--- src/rtl/interrupt_controller_if.sv ---
// CPU-side interrupt handshake bundle: request lines, mask/enable, ACK/DONE and
// the controller's request, vector, pending and busy indications.
interface interrupt_controller_if #(
    parameter int unsigned NUM_SRC   = 8,
    parameter int unsigned VEC_WIDTH = $clog2(NUM_SRC)
);
    logic [NUM_SRC-1:0]   irq;
    logic [NUM_SRC-1:0]   mask;
    logic                 int_en;
    logic                 int_ack;
    logic                 int_done;
    logic                 intr;
    logic [VEC_WIDTH-1:0] vector;
    logic [NUM_SRC-1:0]   pending;
    logic                 busy;

    modport master (
        output irq, mask, int_en, int_ack, int_done,
        input  intr, vector, pending, busy
    );

    modport slave (
        input  irq, mask, int_en, int_ack, int_done,
        output intr, vector, pending, busy
    );
endinterface

--- src/rtl/interrupt_controller.sv ---
// Non-nesting prioritised interrupt controller: synchronises request lines,
// latches rising edges as pending bits and runs the CPU REQ/ACK/DONE handshake.
module interrupt_controller #(
    parameter int unsigned NUM_SRC     = 8,
    parameter int unsigned SYNC_STAGES = 2
) (
    input  logic                   clk,
    input  logic                   rst_n,
    interrupt_controller_if.slave  bus
);
    localparam int unsigned VEC_WIDTH = $clog2(NUM_SRC);

    typedef enum logic [1:0] {
        IDLE    = 2'd0,
        REQ     = 2'd1,
        SERVICE = 2'd2
    } state_e;

    state_e               state_q;
    logic                 intr_q;
    logic                 busy_q;
    logic [VEC_WIDTH-1:0] vector_q;
    logic [NUM_SRC-1:0]   pending_q;
    logic [NUM_SRC-1:0]   pending_d;
    logic [NUM_SRC-1:0]   sync_q [SYNC_STAGES];
    logic [NUM_SRC-1:0]   prev_q;
    logic [NUM_SRC-1:0]   irq_rise;
    logic [NUM_SRC-1:0]   ack_clr;
    logic [NUM_SRC-1:0]   eligible;
    logic [VEC_WIDTH-1:0] winner;
    logic                 ack_taken;

    // Synchroniser chain plus previous-value register for edge detection.
    // prev resets to 0, so a line high at reset release reads as one edge.
    always_ff @(posedge clk or negedge rst_n) begin
        if (!rst_n) begin
            for (int s = 0; s < int'(SYNC_STAGES); s++) begin
                sync_q[s] <= '0;
            end
            prev_q <= '0;
        end else begin
            sync_q[0] <= bus.irq;
            for (int s = 1; s < int'(SYNC_STAGES); s++) begin
                sync_q[s] <= sync_q[s-1];
            end
            prev_q <= sync_q[SYNC_STAGES-1];
        end
    end

    assign irq_rise  = sync_q[SYNC_STAGES-1] & ~prev_q;
    assign ack_taken = (state_q == REQ) && bus.int_ack;
    assign ack_clr   = ack_taken ? (NUM_SRC'(1) << vector_q) : '0;
    assign eligible  = pending_q & bus.mask;

    // Set wins over clear so an edge coinciding with its own ACK is kept.
    always_comb begin
        pending_d = (pending_q & ~ack_clr) | irq_rise;
    end

    // Lowest eligible index wins.
    always_comb begin
        winner = '0;
        for (int i = int'(NUM_SRC) - 1; i >= 0; i--) begin
            if (eligible[i]) begin
                winner = VEC_WIDTH'(i);
            end
        end
    end

    always_ff @(posedge clk or negedge rst_n) begin
        if (!rst_n) begin
            pending_q <= '0;
        end else begin
            pending_q <= pending_d;
        end
    end

    // Handshake FSM; VECTOR only changes on IDLE->REQ so it stays stable
    // through the request and the whole service period.
    always_ff @(posedge clk or negedge rst_n) begin
        if (!rst_n) begin
            state_q  <= IDLE;
            intr_q   <= 1'b0;
            busy_q   <= 1'b0;
            vector_q <= '0;
        end else begin
            case (state_q)
                IDLE: begin
                    if (bus.int_en && (|eligible)) begin
                        state_q  <= REQ;
                        intr_q   <= 1'b1;
                        vector_q <= winner;
                    end
                end
                REQ: begin
                    if (bus.int_ack) begin
                        state_q <= SERVICE;
                        intr_q  <= 1'b0;
                        busy_q  <= 1'b1;
                    end else if (!bus.int_en || !eligible[vector_q]) begin
                        state_q <= IDLE;
                        intr_q  <= 1'b0;
                    end
                end
                SERVICE: begin
                    if (bus.int_done) begin
                        state_q <= IDLE;
                        busy_q  <= 1'b0;
                    end
                end
                default: begin
                    state_q <= IDLE;
                    intr_q  <= 1'b0;
                    busy_q  <= 1'b0;
                end
            endcase
        end
    end

    assign bus.intr    = intr_q;
    assign bus.busy    = busy_q;
    assign bus.vector  = vector_q;
    assign bus.pending = pending_q;
endmodule

--- src/flat_wrapper.sv ---
// flat-port wrapper written by rule: the top's interface ports become plain ports
module interrupt_controller_flat 
#(
    parameter int unsigned NUM_SRC     = 8,
    parameter int unsigned SYNC_STAGES = 2
)
  (clk, rst_n, bus_irq, bus_mask, bus_int_en, bus_int_ack, bus_int_done, bus_intr, bus_vector, bus_pending, bus_busy);
  interrupt_controller_if #(.NUM_SRC(NUM_SRC)) bus_i ();
  input  logic clk;
  input  logic rst_n;
  input wire logic [$bits(bus_i.irq)-1:0] bus_irq;
  input wire logic [$bits(bus_i.mask)-1:0] bus_mask;
  input wire logic [$bits(bus_i.int_en)-1:0] bus_int_en;
  input wire logic [$bits(bus_i.int_ack)-1:0] bus_int_ack;
  input wire logic [$bits(bus_i.int_done)-1:0] bus_int_done;
  output wire logic [$bits(bus_i.intr)-1:0] bus_intr;
  output wire logic [$bits(bus_i.vector)-1:0] bus_vector;
  output wire logic [$bits(bus_i.pending)-1:0] bus_pending;
  output wire logic [$bits(bus_i.busy)-1:0] bus_busy;
  assign bus_i.irq = bus_irq;
  assign bus_i.mask = bus_mask;
  assign bus_i.int_en = bus_int_en;
  assign bus_i.int_ack = bus_int_ack;
  assign bus_i.int_done = bus_int_done;
  assign bus_intr = bus_i.intr;
  assign bus_vector = bus_i.vector;
  assign bus_pending = bus_i.pending;
  assign bus_busy = bus_i.busy;
  interrupt_controller #(.NUM_SRC(NUM_SRC), .SYNC_STAGES(SYNC_STAGES)) u_core (.clk(clk), .rst_n(rst_n), .bus(bus_i));
endmodule
--- config.mk ---
export PLATFORM = ihp-sg13g2
export DESIGN_NAME = interrupt_controller_flat
export DESIGN_NICKNAME = d
export VERILOG_FILES = /design/src/rtl/interrupt_controller_if.sv /design/src/rtl/interrupt_controller.sv /design/src/flat_wrapper.sv
export SDC_FILE = /design/constraint.sdc
export NUM_CORES = 1
export LEC_CHECK = 0
export BUFFER_PORTS_ARGS = -buffer_cell sg13g2_buf_2
export CAP_MARGIN = 20
export CORE_UTILIZATION = 34
export CTS_CLUSTER_SIZE = 6
export DETAILED_ROUTE_END_ITERATION = 10
export SLEW_MARGIN = 30
export SYNTH_ARGS = -nofsm -noshare
export SYNTH_HDL_FRONTEND = slang
export SYNTH_SLANG_ARGS = --single-unit
export TNS_END_PERCENT = 5
--- constraint.sdc ---
create_clock -name clk -period 1.9 [get_ports clk]
set_clock_uncertainty 0.2 [all_clocks]
set_input_delay 0.19 -clock clk [delete_from_list [all_inputs] [get_ports clk]]
set_output_delay 0.19 -clock clk [all_outputs]
set_load 0.02 [all_outputs]
==> results of run 1 <==
[what timing repair did]
item,CTS,global route
hold buffers,16,0
endpoints found under the hold margin,17,0
setup buffers,0,0
[metrics by stage]
step                      hold WS [ns]  cells  instance area, um2  util, %
after CTS                     0.008597    184                3397    44.48
after floorplan               -0.01642    119                2656        -
after global routing          0.001043    184                3397    44.48
after detailed placement      -0.01578    158                2999    39.27
after global placement        -0.01560    158                2999    39.27
final                         0.005557    184                3397    44.48
[routing by layer]
layer | routed length, um | share of wire (%)
Metal5 | 0 | 0
Metal4 | 215 | 4.8
Metal3 | 1832 | 41
Metal2 | 2416 | 54
[registers in the layout, indices dropped and copies added, names as in the netlist]
register,count
u_core.bus.pending,8
u_core.prev_q,8
u_core.sync_q,16
u_core.bus.intr,1
u_core.bus.busy,1
u_core.state_q,2
u_core.bus.vector,3
[cell type report]
type,instances,area share [%]
Sequential cell,39,56.25
Multi-Input combinational cell,69,20.14
Timing Repair Buffer,55,17.79
Clock buffer,9,3.846
Inverter,11,1.816
Clock inverter,1,0.1603
[power by group through the flow]
stage / sequential [W] / combinational [W] / clock, W
after floorplan: 0.00134 / 0.000175 / 0
after detailed placement: 0.00131 / 0.000361 / 0
after global routing: 0.00131 / 0.000417 / 0.000393
final: 0.00130 / 0.000377 / 0.000347
after global placement: 0.00131 / 0.000356 / 0
after CTS: 0.00130 / 0.000383 / 0.000359
[worst max-delay path, cell delays in order (launching register included)]
cell,delay [ns]
dfrbpq_1,0.25
inv_2,0.08
mux4_1,0.24
nand2_1,0.04
nand4_1,0.15
a22oi_1,0.11
[worst min path at each step]
stage	startpoint	to	cells after the start
after global placement	u_core.sync_q[12]$_DFF_PN0_	u_core.sync_q[4]$_DFF_PN0_	0
after CTS	rst_n	u_core.sync_q[5]$_DFF_PN0_	1
after global routing	rst_n	u_core.bus.pending[6]$_DFF_PN0_	1
final	rst_n	u_core.bus.pending[2]$_DFF_PN0_	1
after detailed placement	u_core.sync_q[9]$_DFF_PN0_	u_core.sync_q[1]$_DFF_PN0_	0
after floorplan	u_core.sync_q[8]$_DFF_PN0_	u_core.sync_q[0]$_DFF_PN0_	0
[cell families (layout without fill, tap and decap cells)]
kind of cell,count (synthesis),after routing
buffers and inverters,11,76
DFF,39,39
muxes,2,2
and+or+nand+nor,37,37
AOI/OAI and AO/OA,30,30
[cells in the final DEF (no fill, tap or decap)]
master / n
buf_4: 9
a22oi_1: 3
nor2b_2: 1
nand3b_1: 2
dlygate4sd3_1: 16
a21o_1: 1
nor2b_1: 3
buf_1: 6
inv_1: 11
mux2_1: 1
nand4_1: 3
a21oi_1: 5
nand2b_1: 4
nand2_1: 10
nand3_1: 3
mux4_1: 1
and2_1: 2
dfrbpq_1: 39
and2_2: 1
or2_1: 3
a221oi_1: 1
nor2_1: 1
inv_2: 1
o21ai_1: 20
buf_2: 33
nand2_2: 4
==> results.py, run 1 <==
metrics = {
    "routing": {
        "drt_wl_total_um": 4464,
        "num_vias": 1037,
        "ant_nets": 0,
        "drc_errors": 0,
        "post_drt_wl_per_cell_um": 24.26,
        "via_per_inst": 5.636,
        "drt_first_pass_iters": 4,
        "drtIter0Drc": 36,
    },
    "timing": {
        "max_clock_freq_mhz": 832.6,
        "finalSetupTns_ns": 0,
        "setup_ws_ns": 0.6989,
        "drv_fanout": 0,
        "setup_viol": 0,
        "tightest_slew_ns": 0.2260,
        "rsz0062_at_grt": "no",
        "min_period_over_period_pct": 63.22,
        "slew_viol_final": 0,
        "final_hold_viol_count": 0,
        "layout_min_cycle_time_ns": 1.201,
        "slew_headroom_pct": 90.99,
    },
    "synth": {
        "yosys.area_share.simple_pct": 12.84,
        "synth-compound-area-share_pct": 10.79,
        "synth_mux_area_share_pct": 2.118,
        "yosys.cell_types.count": 22,
        "synth-xor-area-share_pct": 0,
        "ys_ff_latch": 39,
        "syn_inst": 119,
        "syn_avg_cell_area_um2": 22.32,
        "synth_fp_nets": 140,
        "synth-seq-area-share_pct": 71.93,
        "synth_comb_area_leader": "simple AND/OR/NAND/NOR gates",
        "yosys-top-cells-area": "dfrbpq_1 (72%), o21ai_1 (6.8%), nand2_1 (2.7%), inv_1 (2.0%), a21oi_1 (1.7%)",
        "mappedNetlistArea_um2": 2656,
        "yosys-top-cells-count": "dfrbpq_1 (39), o21ai_1 (20), inv_1 (10), nand2_1 (10), a21oi_1 (5)",
        "synth_largest_area_cell": "dfrbpq_1",
        "yosysMostFrequentCell": "dfrbpq_1",
        "synth_warnings": 1,
        "synth_top_area_share_pct": 71.93,
        "synth_flop_cell": "dfrbpq_1",
    },
    "setup_path": {
        "critPathKind": "reg -> reg",
        "r2r-start": "u_core.bus.vector[0]$_DFFE_PN0P_",
        "crit_start": "u_core.bus.vector[0]$_DFFE_PN0P_",
        "worst-path-max-fanout": 8,
        "required_ns": 1.79,
        "reg2reg_to": "u_core.bus.intr$_DFFE_PN0P_",
        "crit_end": "u_core.bus.intr$_DFFE_PN0P_",
        "endpoint_kind": "flop",
        "start_kind": "flop",
        "worstPathArrival_ns": 1.09,
        "worst_r2r_path_depth": 5,
        "r2r_setup_slack_ns": 0.70,
    },
    "clocking": {
        "tritoncts": "built",
        "clock-root-buffer": "buf_4",
        "htreeDepth": 3,
        "clk_latency_ns": 0.22,
        "cts_buffers": 9,
        "clk_pin_slew_ns": 0.04,
        "clock-sinks": 39,
        "ctsResizeCount": 0,
        "clk_path_buf_depth": 2,
    },
    "power": {
        "internal-power_w": 0.001580,
        "pwr-share-clk_pct": 17.1,
        "p_leak_nw": 286.4,
        "power_density_nw_per_um2": 595.6,
        "swShare_pct": 21.86,
        "switchingPower_w": 0.0004422,
        "irDropWorstVdd_mv": 3.145,
        "power_frac_comb_pct": 18.6,
        "power_w": 0.002023,
        "power_frac_seq_pct": 64.2,
    },
    "floorplanning": {
        "core_um2": 7637,
        "pin_count": 34,
        "start_util_pct": 34.78,
        "dieArea_um2": 15230,
        "fp.dieH_um": 123.4,
        "rows": 23,
        "nWellTaps": 0,
        "die_w_um": 123.4,
    },
    "cells_and_area": {
        "drive_gt1_share_pct": 26.63,
        "multi_input_area_um2": 684.0,
        "register_area_um2": 1911,
        "num-nets-final": 206,
        "num-fill-cells": 454,
        "syn2layout_area_growth_pct": 27.87,
        "diodes": 0,
    },
    "global_routing": {
        "overflow": 0,
        "grt_pass1_wl_um": 7336,
        "grt_max_degree": 9,
        "metal2_usage_pct": 11.45,
        "use_metal3_pct": 6.956,
        "busiest_layer": "Metal2",
        "grt_util_all_layers_pct": 4.457,
        "grt_pass1_vias": 1152,
        "grt_antenna_before_repair": 0,
        "grt_util_metal4_pct": 0,
    },
    "worst_hold_path": {
        "hold_path.class": "in -> async",
    },
    "run": {
        "drv_cap": 0,
    },
    "place": {
        "io_buffers": 33,
        "place_congestion": 0.4722,
        "dp_slack_ns": 0.6703,
        "dp_hpwl_um": 3366,
    },
    "outcome": {
        "status": "finished clean",
    },
}
(Power assumes the default switching activity.)
==> inputs of run 2 (changes only) <==
Clock period 1.9 ns to 1.1 ns, I/O delays scaled along.
==> run 2 against run 1 <==
Compared with the run above: the flow now finishes with violations (hold timing, setup timing); worst setup slack worse by 0.72 ns; first-iteration DRC count up 42%; critical path depth unchanged; sequential power up 72%; clock power up 91%; register-to-register slack worse by 0.72 ns; die area unchanged; maximum frequency up 7.4%; largest cell class unchanged.
==> results.py, run 2 (same netlist as run 1, synthesis figures left out) <==
metrics = {
    "worst_hold_path": {
        "hp-start": "bus_int_ack",
        "hold_path.class": "in -> reg",
    },
    "timing": {
        "min_period_over_period_pct": 101.7,
        "max_clock_freq_mhz": 894.3,
        "layout_min_cycle_time_ns": 1.118,
        "setup_viol": 2,
        "tightest_slew_ns": 0.2428,
        "drv_fanout": 0,
        "rsz0062_at_grt": "yes",
        "hold_ws_ns": -0.07733,
        "slew_viol_final": 0,
        "final_hold_viol_count": 5,
        "slew_headroom_pct": 90.32,
        "setup_ws_ns": -0.01818,
    },
    "setup_path": {
        "start_kind": "flop",
        "required_ns": 1.00,
        "cp_cell_sequence": "and2_1, a21oi_1, nand2_2, o21ai_1, mux2_1",
        "critPathKind": "reg -> reg",
        "worstPathArrival_ns": 1.02,
        "worst-path-max-fanout": 4,
        "endpoint_kind": "flop",
        "path_delay_family": "compound AO/OA/AOI/OAI gates",
        "cp.buffers_inverters": 0,
        "cp_slowest_cell": "dfrbpq_2",
        "r2r-start": "u_core.bus.pending[5]$_DFF_PN0_",
        "crit_start": "u_core.bus.pending[5]$_DFF_PN0_",
        "cpPeakStageDelay_ns": 0.20,
        "r2r_setup_slack_ns": -0.02,
    },
    "routing": {
        "via_per_inst": 5.459,
        "drt_wl_total_um": 4768,
        "ant_nets": 0,
        "num_vias": 1130,
        "drc_errors": 0,
        "post_drt_wl_per_cell_um": 23.03,
        "drtIter0Drc": 51,
        "drt_first_pass_iters": 4,
    },
    "floorplanning": {
        "nWellTaps": 0,
        "die_w_um": 123.4,
        "start_util_pct": 34.78,
        "rows": 23,
        "fp.dieH_um": 123.4,
        "pin_count": 34,
        "dieArea_um2": 15230,
        "core_um2": 7637,
    },
    "power": {
        "irDropWorstVdd_mv": 10.12,
        "power_w": 0.003667,
        "p_leak_nw": 272.8,
        "power_density_nw_per_um2": 1012,
    },
    "place": {
        "io_buffers": 33,
        "dp_cells": 171,
        "place_congestion": 0.4759,
        "place_area_um2": 3103,
        "dp_hpwl_um": 3604,
    },
    "global_routing": {
        "overflow": 0,
        "grt_pass1_vias": 1198,
        "grt_util_all_layers_pct": 4.503,
        "grt_pass1_wl_um": 7531,
        "grt_util_metal4_pct": 0,
        "busiest_layer": "Metal2",
        "grt_max_degree": 9,
        "grt_antenna_before_repair": 0,
        "metal2_usage_pct": 12.13,
        "use_metal3_pct": 6.612,
    },
    "clocking": {
        "clock-sinks": 39,
        "cts_buffers": 9,
        "hold_buffers": 19,
        "clk_pin_slew_ns": 0.04,
        "htreeDepth": 3,
        "clk_latency_ns": 0.22,
        "tritoncts": "built",
        "clock-root-buffer": "buf_4",
        "clk_path_buf_depth": 2,
    },
    "outcome": {
        "status": "finished with violations",
        "violations": "hold timing, setup timing",
    },
    "cells_and_area": {
        "layout_common_cells": "buf_2 (35), dfrbpq_1 (32), buf_1 (24), o21ai_1 (20), dlygate4sd3_1 (19)",
        "syn2layout_area_growth_pct": 36.34,
        "num-nets-final": 224,
        "postLayoutCellArea_um2": 3622,
        "largest_reg_flops": 16,
        "num-fill-cells": 463,
        "final_common_cell": "buf_2",
        "largest_register": "u_core.sync_q",
        "drive_gt1_share_pct": 29.47,
        "stdcell_count": 207,
        "diodes": 0,
    },
    "run": {
        "drv_cap": 0,
    },
}
[run 2: path summary, 6_finish.rpt]
| kind | to | cells after the start |
|---|---|---|
| setup / recovery | u_core.bus.vector[0]$_DFFE_PN0P_ | 5 |
| hold / removal | u_core.state_q[1]$_DFFE_PN0P_ | 3 |
| setup reg to reg | u_core.bus.vector[0]$_DFFE_PN0P_ | 5 |
| hold reg to reg | u_core.prev_q[0]$_DFF_PN0_ | 0 |
| max in group asynchronous | u_core.state_q[1]$_DFFE_PN0P_ | 3 |
| min in group asynchronous | u_core.sync_q[5]$_DFF_PN0_ | 2 |
[run 2: timing repair]
action / in CTS / in global routing
resized for setup: 1 / 6
setup buffers: 2 / 0
pin swaps: 3 / 6
hold endpoints to repair: 22 / 4
endpoints found under the setup margin: 3 / 8
[run 2: through the flow]
| step | setup slack [ns] | hold slack [ns] | utilization [%] | TNS, ns |
|---|---|---|---|---|
| 2_1_floorplan | -0.005640 | -0.05777 | - | -0.005640 |
| 3_3_place_gp | 0.01374 | -0.01629 | 40.63 | 0 |
| 3_5_place_dp | -0.02351 | -0.01578 | 40.63 | -0.03850 |
| 4_1_cts | 0.00006162 | -0.08519 | 47.16 | 0 |
| 5_1_grt | -0.05425 | -0.06824 | 47.42 | -0.1530 |
| 6_report | -0.01818 | -0.07733 | 47.42 | -0.02743 |
[run 2: power breakdown]
part	total, W	switching, W	internal (W)
Sequential	0.00224	0.000105	0.00214
Clock	0.000663	0.000309	0.000353
Combinational	0.000764	0.000405	0.000359
[run 2: metal layers]
metal / vias up / wire [um]
Metal1: 615 / -
Metal2: 482 / 2656
Metal3: 33 / 1898
Metal4: 0 / 212
Metal5: - / 0
[run 2: cell type report]
cell class / count / area [um2] / area share (%)
Inverter: 11 / 61.69 / 1.703
Clock inverter: 1 / 5.443 / 0.1503
Timing Repair Buffer: 73 / 765.7 / 21.14
Multi-Input combinational cell: 69 / 698.5 / 19.29
Sequential cell: 39 / 1923 / 53.11
Clock buffer: 14 / 166.9 / 4.609
[run 2: worst reg2reg max path: cells and delay by family, from the launching register on]
family / cells / stage delay (ns)
flops: 1 / 0.20
compound gates: 2 / 0.25
simple gates: 2 / 0.15
mux: 1 / 0.19
==> inputs of run 3 (changes only) <==
Settings changed: ABC_AREA from default to 1.
==> run 3 against run 2 <==
Compared with the run above: the run still ends with hold timing, setup timing unresolved; register-to-register slack lost 0.04 ns; via count shrank 1.2%; routed wire length shrank 1.8%; global-route usage grew 0.060 points; critical endpoint is now u_core.bus.pending[1]$_DFF_PN0_.
==> results.py, run 3 <==
metrics = {
    "routing": {
        "ant_nets": 0,
        "drtIter0Drc": 43,
        "post_drt_wl_per_cell_um": 20.62,
        "drt_first_pass_iters": 4,
        "drt_wl_total_um": 4681,
        "drc_errors": 0,
        "via_per_inst": 4.921,
        "num_vias": 1117,
    },
    "global_routing": {
        "grt_antenna_before_repair": 0,
        "grt_max_degree": 9,
        "grt_pass1_wl_um": 7682,
        "grt_pass1_vias": 1237,
        "overflow": 0,
        "grt_util_all_layers_pct": 4.563,
    },
    "outcome": {
        "status": "finished with violations",
        "violations": "hold timing, setup timing",
    },
    "floorplanning": {
        "dieArea_um2": 15620,
        "nWellTaps": 0,
        "die_w_um": 125.0,
        "core_um2": 7762,
        "start_util_pct": 35.46,
        "rows": 23,
        "pin_count": 34,
        "fp.dieH_um": 125.0,
    },
    "timing": {
        "slew_viol_final": 0,
        "hold_ws_ns": -0.02896,
        "setup_viol": 8,
        "setup_ws_ns": -0.05898,
        "drv_fanout": 0,
        "rsz0062_at_grt": "yes",
        "max_clock_freq_mhz": 862.8,
        "slew_headroom_pct": 91.80,
        "tightest_slew_ns": 0.2056,
        "layout_min_cycle_time_ns": 1.159,
        "final_hold_viol_count": 3,
        "min_period_over_period_pct": 105.4,
    },
    "clocking": {
        "clk_latency_ns": 0.22,
        "clk_pin_slew_ns": 0.04,
        "htreeDepth": 3,
        "clk_path_buf_depth": 2,
        "clock-sinks": 39,
        "tritoncts": "built",
        "hold_buffers": 17,
        "cts_buffers": 9,
        "clock-root-buffer": "buf_4",
    },
    "setup_path": {
        "worst_r2r_path_depth": 8,
        "worstPathArrival_ns": 1.06,
        "crit_end": "u_core.bus.pending[1]$_DFF_PN0_",
        "start_kind": "flop",
        "reg2reg_to": "u_core.bus.pending[1]$_DFF_PN0_",
        "crit_start": "u_core.state_q[0]$_DFFE_PN0P_",
        "critPathKind": "reg -> reg",
        "worst-path-max-fanout": 4,
        "required_ns": 1.00,
        "r2r-start": "u_core.state_q[0]$_DFFE_PN0P_",
        "endpoint_kind": "flop",
        "r2r_setup_slack_ns": -0.06,
    },
    "synth": {
        "mappedNetlistArea_um2": 2752,
        "yosys.cell_types.count": 18,
        "yosys-top-cells-count": "dfrbpq_1 (39), o21ai_1 (21), nand2_1 (17)",
        "ys_ff_latch": 39,
        "synth_flop_cell": "dfrbpq_1",
        "synth_top_area_share_pct": 69.41,
        "synth_fp_nets": 158,
        "yosysMostFrequentCell": "dfrbpq_1",
        "syn_inst": 137,
        "yosys-top-cells-area": "dfrbpq_1 (69%), o21ai_1 (6.9%), nand2_2 (5.9%), nand2_1 (4.5%), nor2_1 (2.9%)",
        "syn_avg_cell_area_um2": 20.09,
        "synth_largest_area_cell": "dfrbpq_1",
        "synth-seq-area-share_pct": 69.41,
        "synth_warnings": 1,
    },
    "cells_and_area": {
        "diodes": 0,
        "largest_register": "u_core.sync_q",
        "layout_common_cells": "buf_2 (34), dfrbpq_1 (34), buf_1 (29), o21ai_1 (21), nand2_2 (18)",
        "syn2layout_area_growth_pct": 34.67,
        "drive_gt1_share_pct": 33.04,
        "largest_reg_flops": 16,
        "num-nets-final": 249,
    },
    "place": {
        "dp_slack_ns": -0.07628,
        "place_congestion": 0.4923,
        "io_buffers": 33,
        "dp_hpwl_um": 3515,
    },
    "power": {
        "power_density_nw_per_um2": 948.8,
        "irDropWorstVdd_mv": 10.91,
        "p_leak_nw": 279.4,
    },
    "run": {
        "drv_cap": 0,
    },
    "worst_hold_path": {
        "hold_path.class": "in -> reg",
    },
}
[run 3: per-layer routing]
layer,vias up,wire length [um],GRT usage (%)
Metal5,-,0,0
Metal4,2,34,0
Metal1,652,-,-
Metal2,451,2771,11.61
Metal3,12,1873,7.195
[run 3: cell families after synthesis]
logic type	count (synthesis)	share of synthesized area [%]
AO/OA/AOI/OAI	23	7.779
AND/OR/NAND/NOR	58	19.12
buffers and inverters	17	3.691
flip-flops	39	69.41
[run 3: layout make-up]
class                           instances  area [um2]
Clock buffer                            9       130.6
Timing Repair Buffer                   80       796.5
Multi-Input combinational cell         81       751.2
Clock inverter                          1       5.443
Inverter                               17       103.4
Fill cell                             448        4055
Sequential cell                        39        1920
[run 3: what timing repair did]
action                     CTS  global route
gates resized for setup      3             6
hold endpoints to repair    19             3
setup buffers                0             1
setup endpoints to repair   12            13
pin swaps                    1             2
[run 3: critical path, cell delays in order, from the launching register on]
cell	delay [ns]
dfrbpq_2	0.21
inv_4	0.04
nand2_2	0.04
nor2_2	0.04
nor4_2	0.13
buf_2	0.12
nand2_2	0.09
o21ai_1	0.10
o21ai_1	0.07
[run 3: how the worst min path moves through the flow]
stage                                       endpoint                   startpoint  cells after the start
global placement          u_core.sync_q[4]$_DFF_PN0_  u_core.sync_q[12]$_DFF_PN0_                      0
finish                 u_core.state_q[1]$_DFFE_PN0P_                 bus_int_done                      4
floorplan                u_core.sync_q[10]$_DFF_PN0_                   bus_irq[2]                      0
detailed placement        u_core.sync_q[1]$_DFF_PN0_   u_core.sync_q[9]$_DFF_PN0_                      0
global route        u_core.bus.vector[0]$_DFFE_PN0P_                  bus_mask[1]                      5
CTS                    u_core.state_q[1]$_DFFE_PN0P_                 bus_int_done                      4
[run 3: power by group]
group	switching, W	internal [W]	total (W)
combinational	0.000407	0.000323	0.000729
clock	0.000299	0.000302	0.000601
sequential	0.0000878	0.00210	0.00219
[run 3: per-stage QoR]
stage,cells,util [%],instance area (um2),total power (W),TNS [ns]
4_1_cts,226,47.43,3681,0.003522,-0.3478
6_report,227,47.76,3707,0.003517,-0.3094
3_5_place_dp,199,42.03,3262,0.002860,-0.5471
5_1_grt,227,47.76,3707,0.003705,-1.515
3_3_place_gp,199,42.03,3262,0.002846,-0.1803
2_1_floorplan,137,-,2752,0.002533,0
